**src/rtl/pc_sequencer_pkg.sv**
```systemverilog
// Shared constants and encodings for the program-counter sequencer.
package pc_sequencer_pkg;

    localparam int unsigned PC_W      = 8;
    localparam int unsigned RAS_DEPTH = 4;
    localparam int unsigned RESET_PC  = 0;

    typedef enum logic {
        ST_RUN  = 1'b0,
        ST_HALT = 1'b1
    } seq_state_t;

    // Selected source of the next fetch address
    typedef enum logic [2:0] {
        SRC_HOLD = 3'd0,
        SRC_SEQ  = 3'd1,
        SRC_BR   = 3'd2,
        SRC_CALL = 3'd3,
        SRC_RET  = 3'd4
    } pc_src_t;

    function automatic pc_src_t sel_src(input logic adv, input logic ret,
                                        input logic ras_empty, input logic call,
                                        input logic br_taken);
        pc_src_t src;
        src = SRC_HOLD;
        if (adv) begin
            if (ret)           src = ras_empty ? SRC_SEQ : SRC_RET;
            else if (call)     src = SRC_CALL;
            else if (br_taken) src = SRC_BR;
            else               src = SRC_SEQ;
        end
        return src;
    endfunction

endpackage

```
**src/rtl/pc_sequencer_ras_stack.sv**
```systemverilog
// Circular return-address LIFO: a full push overwrites the oldest entry.
module ras_stack
    import pc_sequencer_pkg::*;
#(
    parameter int unsigned DEPTH = RAS_DEPTH,
    parameter int unsigned W     = PC_W
) (
    input  logic         clk,
    input  logic         rst_n,
    input  logic         push,
    input  logic         pop,
    input  logic [W-1:0] din,
    output logic [W-1:0] dout,
    output logic         empty,
    output logic         full,
    output logic         ovf,
    output logic         unf
);

    localparam int unsigned PTR_W = $clog2(DEPTH);
    localparam int unsigned CNT_W = PTR_W + 1;

    logic [W-1:0]     r_mem [DEPTH];
    logic [PTR_W-1:0] r_top;
    logic [CNT_W-1:0] r_count;
    logic             r_empty;
    logic             r_full;
    logic             r_ovf;
    logic             r_unf;

    logic             w_do_push;
    logic             w_do_pop;
    logic [CNT_W-1:0] w_count_nxt;

    assign w_do_pop  = pop & ~r_empty;
    assign w_do_push = push & ~pop;

    // Count saturates at DEPTH; the pointer keeps wrapping
    always_comb begin
        w_count_nxt = r_count;
        if (w_do_pop)
            w_count_nxt = r_count - CNT_W'(1);
        else if (w_do_push && !r_full)
            w_count_nxt = r_count + CNT_W'(1);
    end

    always_ff @(posedge clk or negedge rst_n) begin
        if (!rst_n) begin
            r_top   <= '0;
            r_count <= '0;
            r_empty <= 1'b1;
            r_full  <= 1'b0;
            r_ovf   <= 1'b0;
            r_unf   <= 1'b0;
        end else begin
            if (w_do_pop)
                r_top <= r_top - PTR_W'(1);
            else if (w_do_push)
                r_top <= r_top + PTR_W'(1);
            r_count <= w_count_nxt;
            r_empty <= (w_count_nxt == CNT_W'(0));
            r_full  <= (w_count_nxt == CNT_W'(DEPTH));
            r_ovf   <= w_do_push & r_full;
            r_unf   <= pop & r_empty;
        end
    end

    always_ff @(posedge clk) begin
        if (w_do_push)
            r_mem[r_top] <= din;
    end

    assign dout  = r_mem[r_top - PTR_W'(1)];
    assign empty = r_empty;
    assign full  = r_full;
    assign ovf   = r_ovf;
    assign unf   = r_unf;

endmodule

```
**src/rtl/pc_sequencer.sv**
```systemverilog
// Program counter with branch/call/return selection, return-address stack and RUN/HALT control.
module pc_sequencer
    import pc_sequencer_pkg::*;
#(
    parameter int unsigned P_PC_W      = PC_W,
    parameter int unsigned P_RAS_DEPTH = RAS_DEPTH,
    parameter int unsigned P_RESET_PC  = RESET_PC
) (
    input  logic              clk,
    input  logic              rst_n,
    input  logic              en,
    input  logic              stall,
    input  logic              br_taken,
    input  logic              call,
    input  logic              ret,
    input  logic [P_PC_W-1:0] target,
    input  logic              halt,
    input  logic              resume,
    output logic [P_PC_W-1:0] pc,
    output logic [P_PC_W-1:0] pc_plus1,
    output logic              halted,
    output logic              ras_empty,
    output logic              ras_full,
    output logic              ras_ovf,
    output logic              ras_unf
);

    seq_state_t        r_state;
    logic [P_PC_W-1:0] r_pc;

    logic              w_adv;
    logic              w_push;
    logic              w_pop;
    logic [P_PC_W-1:0] w_pc_plus1;
    logic [P_PC_W-1:0] w_ras_dout;
    logic              w_ras_empty;
    logic              w_ras_full;
    logic              w_ras_ovf;
    logic              w_ras_unf;
    pc_src_t           w_src;
    logic [P_PC_W-1:0] w_pc_nxt;

    assign w_adv      = en & ~stall & (r_state == ST_RUN);
    assign w_pop      = w_adv & ret;
    assign w_push     = w_adv & call & ~ret;
    assign w_pc_plus1 = r_pc + P_PC_W'(1);

    ras_stack #(
        .DEPTH (P_RAS_DEPTH),
        .W     (P_PC_W)
    ) u_ras (
        .clk   (clk),
        .rst_n (rst_n),
        .push  (w_push),
        .pop   (w_pop),
        .din   (w_pc_plus1),
        .dout  (w_ras_dout),
        .empty (w_ras_empty),
        .full  (w_ras_full),
        .ovf   (w_ras_ovf),
        .unf   (w_ras_unf)
    );

    // Priority: ret > call > branch > sequential; a ret on an empty stack falls through to pc+1
    always_comb begin
        w_src    = sel_src(w_adv, ret, w_ras_empty, call, br_taken);
        w_pc_nxt = r_pc;
        case (w_src)
            SRC_SEQ:  w_pc_nxt = w_pc_plus1;
            SRC_BR:   w_pc_nxt = target;
            SRC_CALL: w_pc_nxt = target;
            SRC_RET:  w_pc_nxt = w_ras_dout;
            default:  w_pc_nxt = r_pc;
        endcase
    end

    always_ff @(posedge clk or negedge rst_n) begin
        if (!rst_n) begin
            r_state <= ST_RUN;
            r_pc    <= P_PC_W'(P_RESET_PC);
        end else begin
            r_pc <= w_pc_nxt;
            case (r_state)
                ST_RUN:  if (w_adv && halt) r_state <= ST_HALT;
                ST_HALT: if (resume)        r_state <= ST_RUN;
                default:                    r_state <= ST_RUN;
            endcase
        end
    end

    assign pc        = r_pc;
    assign pc_plus1  = w_pc_plus1;
    assign halted    = (r_state == ST_HALT);
    assign ras_empty = w_ras_empty;
    assign ras_full  = w_ras_full;
    assign ras_ovf   = w_ras_ovf;
    assign ras_unf   = w_ras_unf;

endmodule
```
**config.mk**
```make
export PLATFORM = asap7
export DESIGN_NAME = pc_sequencer
export DESIGN_NICKNAME = d
export VERILOG_FILES = /design/src/rtl/pc_sequencer_pkg.sv /design/src/rtl/pc_sequencer_ras_stack.sv /design/src/rtl/pc_sequencer.sv
export SDC_FILE = /design/constraint.sdc
export NUM_CORES = 1
export LEC_CHECK = 0
export BUFFER_PORTS_ARGS = -buffer_cell BUFx2_ASAP7_75t_R
export CAP_MARGIN = 20
export CORE_MARGIN = 2
export CORE_UTILIZATION = 40
export CORNER = TC
export CTS_CLUSTER_DIAMETER = 5
export DETAILED_ROUTE_END_ITERATION = 7
export HOLD_SLACK_MARGIN = 8.0
export PLACE_DENSITY_LB_ADDON = 0.12
export SKIP_LAST_GASP = 1
export SYNTH_ARGS = -nofsm -noshare
export SYNTH_HDL_FRONTEND = slang
export SYNTH_SLANG_ARGS = --single-unit
```
**constraint.sdc**
```tcl
# times in ps, capacitances in fF
create_clock -name clk -period 360 [get_ports clk]
set_input_delay 108 -clock clk [delete_from_list [all_inputs] [get_ports clk]]
set_output_delay 108 -clock clk [all_outputs]
set_load 0.5 [all_outputs]
```
==> metrics.md, run 1 <==
| Metric | Value |
|---|---|
| Post-synthesis compound-gate area fraction | 0.263 |
| Post-Syn Area per Cell | approximately 0.14 sq um |
| Slew margin rel. | 0.714 |
| Fin nets | 377 |
| Worst Max-Slew Pin Slew | ~90 ps |
| Final Skew | about 7.6 ps |
| CP Data Required Time | 252 ps |
| Total Wirelength | 884 microns |
| Largest net degree at the start of global routing | between 50 and 60 |
| Area Growth Syn to Fin | 18.4% |
| Worst r2r src | u_ras.r_top[0] |
| Initial Utilization | 0.414 |
| Commonest non-fill, non-tap cell in the layout | NAND2x1 |
| R2R depth | 4 |
| Crit-path leading delay family | simple AND/OR/NAND/NOR gates |
| Clk slew on worst S/H paths | ~54 ps |
| Fmax | 2580 MHz |
| Post-synth ARST share | 0.360 |
| Clk buf depth | 2 |
| CP Data Arrival Time | 280 ps |
| Pleak | 0.0357 uW |
| Top_reg_cell synth | DFFHQNx1 |
| RSZ-0062 raised after global routing | yes |
| Num ports | 38 |
| Vias in the first global route | 2648 |
| Final setup fails | 6 |
| CTS tree | built |
| IR drop worst, VDD | approximately 0.0048 V |
| Yosys warns | 1 |
| Register area | 16.2 sq um |
| Wl on M2 | ~400 microns |
| Avg WL per Cell | 2.04 microns |
| Drt first pass iters | 4 |
| TritonCTS Sinks | 50 |
| Grt ovf | 0 |
| Place WS | 34.5 ps |
| Cell area after synthesis | 39.8 sq um |
| Multi-input gate area | 20.6 sq um |
| Core Box Area | a little under 100 sq um |
| DP HPWL | 642 microns |
| Die X | about 14 microns |
| Register-to-register setup slack | 88 ps |
| Syn Inst Count | 294 |
| Max FO, Critical Path | 5 |
| Max_cap viols | 0 |
| Clock latency on the worst-skew pair | 61 ps |
| Combinational family with the most area after synthesis | compound AO/OA/AOI/OAI gates |
| Worst setup margin | -27.8 ps |
| GP Congestion | 0.551 |
| Max-slew violation count | 0 |
| HP Class | in2async |
| #FFs+latches synth | 50 |
| Die footprint | slightly below 200 sq um |
| CP endpoint kind | output pin |
| Final min period | 388 ps |
| XOR/XNOR Fraction of Synth Area | 0.0367 |
| WP buf/inv | 1 |
| Gr usage total | 0.0552 |
| Slowest CP cell | DFFASRHQNx1 |
| Worst path max stage delay | 76 ps |
| Clock Tree Root | BUFx2 |
| Initial DRC Count | 95 |
| CTS Buf Count | 5 |
| Diode count | 0 |
| Netlist cell types | 34 |
| Crit path cell chain | OR4x2 > OR2x4 > AND2x4 > BUFx2 |
| M3 Routed Length | roughly 380 microns |
| WS Path Type | reg2out |
| Filler cells | 520 |
| Share of post-route cells with drive strength above 1 | 0.402 |
| Share of the clock period used by the worst path | 1.08 |
| Final Util | 0.490 |
| Std cell rows | 36 |
| # hold bufs at CTS | 0 |
| Routed wl M4 | 75 microns |
| Post-synthesis simple-gate area fraction | 0.217 |
| Adder-Cell Fraction of Synth Area | 0 |
| Port Buffers | 37 |
| Violated checks | setup timing |
| Startpoint types | flip-flop |
| Register area share after synthesis | 0.406 |
| Status | finished, violations left |
| Vias | 2932 |
| Antenna Nets Post-Route | 0 |
| # DRC | 0 |
| PwrDens | 19500 nW/um^2 |
| Final Hold Viols | 0 |
| Via density | 6.77 |
| Most frequent cells in the layout | NAND2x1 (39), BUFx2 (36), INVx1 (35), OA21x2 (35), DFFHQNx1 (32) |
| First-pass GRT wire length | approximately 1400 microns |
| CTS H-tree depth | 2 |
| Reg-to-reg endpoint | u_ras.r_mem[3][7] |
| Die height | 14.0 microns |
==> area by class of cell <==
class	instances	share of cell area
repair buffers	58	0.103
clock inverters	3	0.0118
inverters	37	0.0350
tie cells	18	0.0167
multi-input cells	190	0.438
clock buffers	5	0.00774
flip-flops and latches	50	0.343
well taps	72	0.0446
==> timing repair <==
action                                  in CTS  in global routing
pin swaps                                    7                  8
endpoints found under the setup margin       7                  7
setup buffers                               11                  4
resized for setup                            7                  4
==> worst reg2reg max path, delay by kind of cell, from the launching register on <==
| kind | cells | stage delay (ps) |
|---|---|---|
| AOI/OAI and AO/OA | 1 | 24 |
| and+or+nand+nor | 3 | 142 |
| DFF | 1 | 97 |
==> sequential cells by signal, summed over array words and instances (netlist names) <==
| name | count |
|---|---|
| u_ras.r_mem | 32 |
| u_ras.r_count | 3 |
| u_ras.full | 1 |
| u_ras.unf | 1 |
| u_ras.empty | 1 |
| halted | 1 |
| u_ras.r_top | 2 |
| pc | 8 |
| u_ras.ovf | 1 |
==> stage by stage <==
stage	instances	power (uW)	hold WS, ps	setup TNS [ps]	area (sq um)
2_1_floorplan	311	706	60.0	0	40.5
3_3_place_gp	411	789	64.7	0	44.6
3_5_place_dp	411	790	64.5	0	44.6
4_1_cts	430	907	46.6	-112	46.7
5_1_grt	433	955	43.8	-169	47.1
6_report	433	916	46.9	-90.1	47.1
==> layer usage <==
| metal | share of wire | global-route usage | vias up |
|---|---|---|---|
| M7 | 0 | 0 | - |
| M6 | 0 | 0 | 0 |
| M5 | 0.024 | 0.0128 | 0 |
| M4 | 0.085 | 0.0176 | 24 |
| M3 | 0.43 | 0.0940 | 122 |
| M2 | 0.46 | 0.146 | 1651 |
| M1 | - | - | 1135 |
==> Yosys cell counts (all sizes together), types with 4 or more instances <==
cell	count	area share
OR3	9	0.020
DFFHQN	32	0.23
OR5	5	0.015
OA211	15	0.044
NAND2	39	0.086
AO221	10	0.037
AND4	5	0.013
OA22	4	0.015
OR4	4	0.011
AND3	12	0.026
XNOR2	7	0.029
OA21	35	0.090
OA31	5	0.028
INV	37	0.041
NOR2	7	0.015
BUF	16	0.034
OAI21	5	0.015
AO21	15	0.033
AND2	6	0.016
DFFASRHQN	18	0.17
==> power breakdown <==
| part | switching, uW | internal, uW |
|---|---|---|
| clock | 62.1 | 20.8 |
| sequential | 58.2 | 285 |
| combinational | 220 | 270 |
| total | 340 | 576 |
==> cell families after synthesis <==
kind of cell           Yosys count
AND/OR/NAND/NOR                 91
XOR/XNOR                         9
other                            1
flip-flops                      50
AO/OA/AOI/OAI                   90
buffers and inverters           53
==> worst max-delay path by stage <==
stage,from,to,slack (ps),cells past startpoint
after CTS,pc[0],pc_plus1[6],-30,4
final,pc[0],pc_plus1[6],-28,4
after detailed placement,pc[0],pc_plus1[7],35,4
after global routing,pc[2],pc_plus1[6],-38,4
after floorplan,pc[0],pc_plus1[7],46,4
after global placement,pc[0],pc_plus1[7],36,4
Note: power is estimated with default switching activity, not from simulation.
==> inputs of run 2 (changes only) <==
Settings changed: PLACE_DENSITY_LB_ADDON 0.12 to 0.08, SYNTH_HIERARCHICAL set to 1, SYNTH_MINIMUM_KEEP_SIZE set to 0.
==> metrics.md, run 2 <==
| Metric | Value |
|---|---|
| TritonCTS Sinks | 50 (unchanged) |
| Pint | 560 uW (was 576 uW) |
| M3 Routed Length | 409 microns (was 378 microns) |
| Netlist cell types | 32 (was 34) |
| Largest net degree at the start of global routing | 19 (was 53) |
| Top_reg_cell synth | DFFHQNx1 (unchanged) |
| CTS tree | built (unchanged) |
| Combinational group share of total power | 0.514 (was 0.535) |
| Die X | 14.0 microns (about the same) |
| Psw | 314 uW (was 340 uW) |
| Wl on M2 | 358 microns (was 408 microns) |
| DP HPWL | 625 microns (was 642 microns) |
| Initial DRC Count | 55 (was 95) |
| Status | finished, violations left (unchanged) |
| CP endpoint kind | output pin (unchanged) |
| Post-Syn Area per Cell | 0.135 sq um (about the same) |
| Die footprint | 196 sq um (was 195 sq um) |
| Biggest register | u_ras/r_mem (was u_ras.r_mem) |
| Final Hold Viols | 0 (unchanged) |
| Diode count | 0 (unchanged) |
| #FFs+latches synth | 50 (unchanged) |
| Routed wl M4 | 43 microns (was 75 microns) |
| Max FO, Critical Path | 3 (was 5) |
| Top sig layer | M5 (unchanged) |
| Pleak | 0.0374 uW (was 0.0357 uW) |
| CP Data Arrival Time | 282 ps (was 280 ps) |
| Fin nets | 386 (was 377) |
| GP Congestion | 0.536 (was 0.551) |
| Main area contributors after synthesis | DFFHQNx1 (23%), DFFASRHQNx1 (17%), NAND2x1 (8.1%) (was DFFHQNx1 (23%), DFFASRHQNx1 (17%), OA21x2 (9.0%)) |
| Post-synth top cells | NAND2x1 (37), DFFHQNx1 (32), INVx1 (31) (was NAND2x1 (39), INVx1 (35), OA21x2 (35)) |
| Die height | 14.0 microns (about the same) |
| Share of post-route cells with drive strength above 1 | 0.397 (was 0.402) |
| Final min period | 390 ps (was 388 ps) |
| Core Box Area | 96.6 sq um (was 96.1 sq um) |
| Share of power burned in registers | 0.396 (was 0.375) |
| Fmax | 2570 MHz (was 2580 MHz) |
| Yosys warns | 33 (was 1) |
| Post-synth top area share | 0.233 (was 0.235) |
| Via density | 6.43 (was 6.77) |
| Share of the clock period used by the worst path | 1.08 (about the same) |
| Worst Max-Slew Pin Slew | 91.6 ps (about the same) |
| Worst setup margin | -29.8 ps (was -27.8 ps) |
| CTS Buf Count | 5 (unchanged) |
| Port Buffers | 37 (unchanged) |
| Area leader, netlist | DFFHQNx1 (unchanged) |
| Startpoint types | flip-flop (unchanged) |
| Drt first pass iters | 2 (was 4) |
| Std cell rows | 36 (unchanged) |
| Violated checks | setup timing (unchanged) |
| Clock Tree Root | BUFx2 (unchanged) |
| Setup TNS | -114 ps (was -90.1 ps) |
| Final Skew | 7.65 ps (was 7.62 ps) |
| Cell area after synthesis | 40.0 sq um (was 39.8 sq um) |
| WS Path Type | reg2out (unchanged) |
| Total Wirelength | 846 microns (was 884 microns) |
| Sw frac | 0.359 (was 0.372) |
| Clk buf depth | 2 (unchanged) |
| Final Util | 0.489 (was 0.490) |
| Gr usage total | 0.0521 (was 0.0552) |
| Initial Utilization | 0.415 (was 0.414) |
| First-pass GRT wire length | 1330 microns (was 1410 microns) |
| Clk slew on worst S/H paths | 50 ps (was 54 ps) |
| Final setup fails | 7 (was 6) |
| Most frequent cells in the layout | NAND2x1 (37), BUFx2 (37), DFFHQNx1 (32) (was NAND2x1 (39), BUFx2 (36), INVx1 (35), OA21x2 (35), DFFHQNx1 (32)) |
| Num ports | 38 (unchanged) |
| # DRC | 0 (unchanged) |
| Max reg flops | 32 (unchanged) |
| Vias in the first global route | 2632 (was 2648) |
| Vias | 2843 (was 2932) |
| CP Data Required Time | 252 ps (about the same) |
| Syn Inst Count | 296 (was 294) |
| Post-synth ARST share | 0.360 (unchanged) |
| IR drop worst, VDD | 0.00536 V (was 0.00482 V) |
| Avg WL per Cell | 1.91 microns (was 2.04 microns) |
| PwrDens | 18500 nW/um^2 (was 19500 nW/um^2) |
| Slew margin rel. | 0.714 (about the same) |
| Clock latency on the worst-skew pair | 60 ps (was 61 ps) |
| Area Growth Syn to Fin | 18.0% (was 18.4%) |
| Most common cell in the netlist | NAND2x1 (unchanged) |
| Antenna Nets Post-Route | 0 (unchanged) |
| RSZ-0062 raised after global routing | yes (unchanged) |
| Grt ovf | 0 (unchanged) |
| HP Class | in2async (unchanged) |
| Max_cap viols | 0 (unchanged) |
| CTS H-tree depth | 2 (unchanged) |
| Clk pwr share | 0.091 (was 0.090) |
| Max-slew violation count | 0 (unchanged) |
| Register area share after synthesis | 0.403 (was 0.406) |
## run 2: cell count changes in the layout (fill, tap and decap cells not counted), moves of 5 or more
| cell | delta |
|---|---|
| OA21x2 | -10 |
| OR2x2 | +9 |
| AO21x1 | +8 |
| BUFx3 | +6 |
| OA31x2 | -5 |
| OAI21x1 | +5 |
## run 2: layout make-up
class | count | area (sq um)
clock buffer | 6 | 0.481
inverter | 34 | 1.55
timing repair buffer | 67 | 5.74
fill | 532 | 49.3
tap | 72 | 2.10
tie | 18 | 0.787
multi-input combinational | 193 | 20.0
clock inverter | 2 | 0.394
sequential | 50 | 16.2
## run 2: final timing paths
check,from,to,slack [ps],depth (start not counted)
max,pc[4],pc_plus1[7],-30,4
min,rst_n,u_ras/ovf,50,1
max reg2reg,u_ras/r_top[0],pc[6],70,6
min reg2reg,pc[7],pc[7],63,1
max in group asynchronous,rst_n,u_ras/empty,259,1
min in group clk,pc[7],pc[7],63,1
## run 2: metal layers
metal,global-route usage,vias to the layer above
M4,0.0157,33
M7,0,-
M1,-,1135
M2,0.116,1571
M6,0,0
M3,0.106,104
M5,0.0150,0
## run 2: timing repair
item / CTS / global route
gates resized for setup: 3 / 6
endpoints found under the setup margin: 6 / 6
hold buffers: 0 / 0
pin swaps: 5 / 9
setup buffers: 5 / 9
## run 2: critical path: stages, from the launching register on
cell and delay (ps):
DFFASRHQNx1 71, OR5x1 61, OR3x1 38, XNOR2x2 33, BUFx3 18
## run 2: cells by family after synthesis
logic type	synth area share
xor gates and xnor gates	0.0441
other	0.00218
DFF	0.403
AOI/OAI and AO/OA	0.231
buffers and inverters	0.0958
and+or+nand+nor	0.223
## run 2: stage by stage
stage | std cells | setup slack (ps) | cell area (sq um) | total power, uW | hold WS [ps]
6_report | 442 | -29.8 | 47.2 | 874 | 50.3
5_1_grt | 442 | -40.0 | 47.2 | 912 | 48.6
4_1_cts | 433 | -32.4 | 46.2 | 856 | 48.9
3_5_place_dp | 420 | 16.7 | 44.9 | 768 | 63.9
3_3_place_gp | 420 | 19.5 | 44.9 | 767 | 63.0
2_1_floorplan | 312 | 0.283 | 40.8 | 680 | 60.7
## run 2: power by group through the flow
stage	clock network, uW	registers [uW]	logic (uW)
finish	79.2	346	449
global route	84.7	352	476
CTS	80.5	346	429
detailed placement	0	354	413
global placement	0	355	413
floorplan	0	347	334
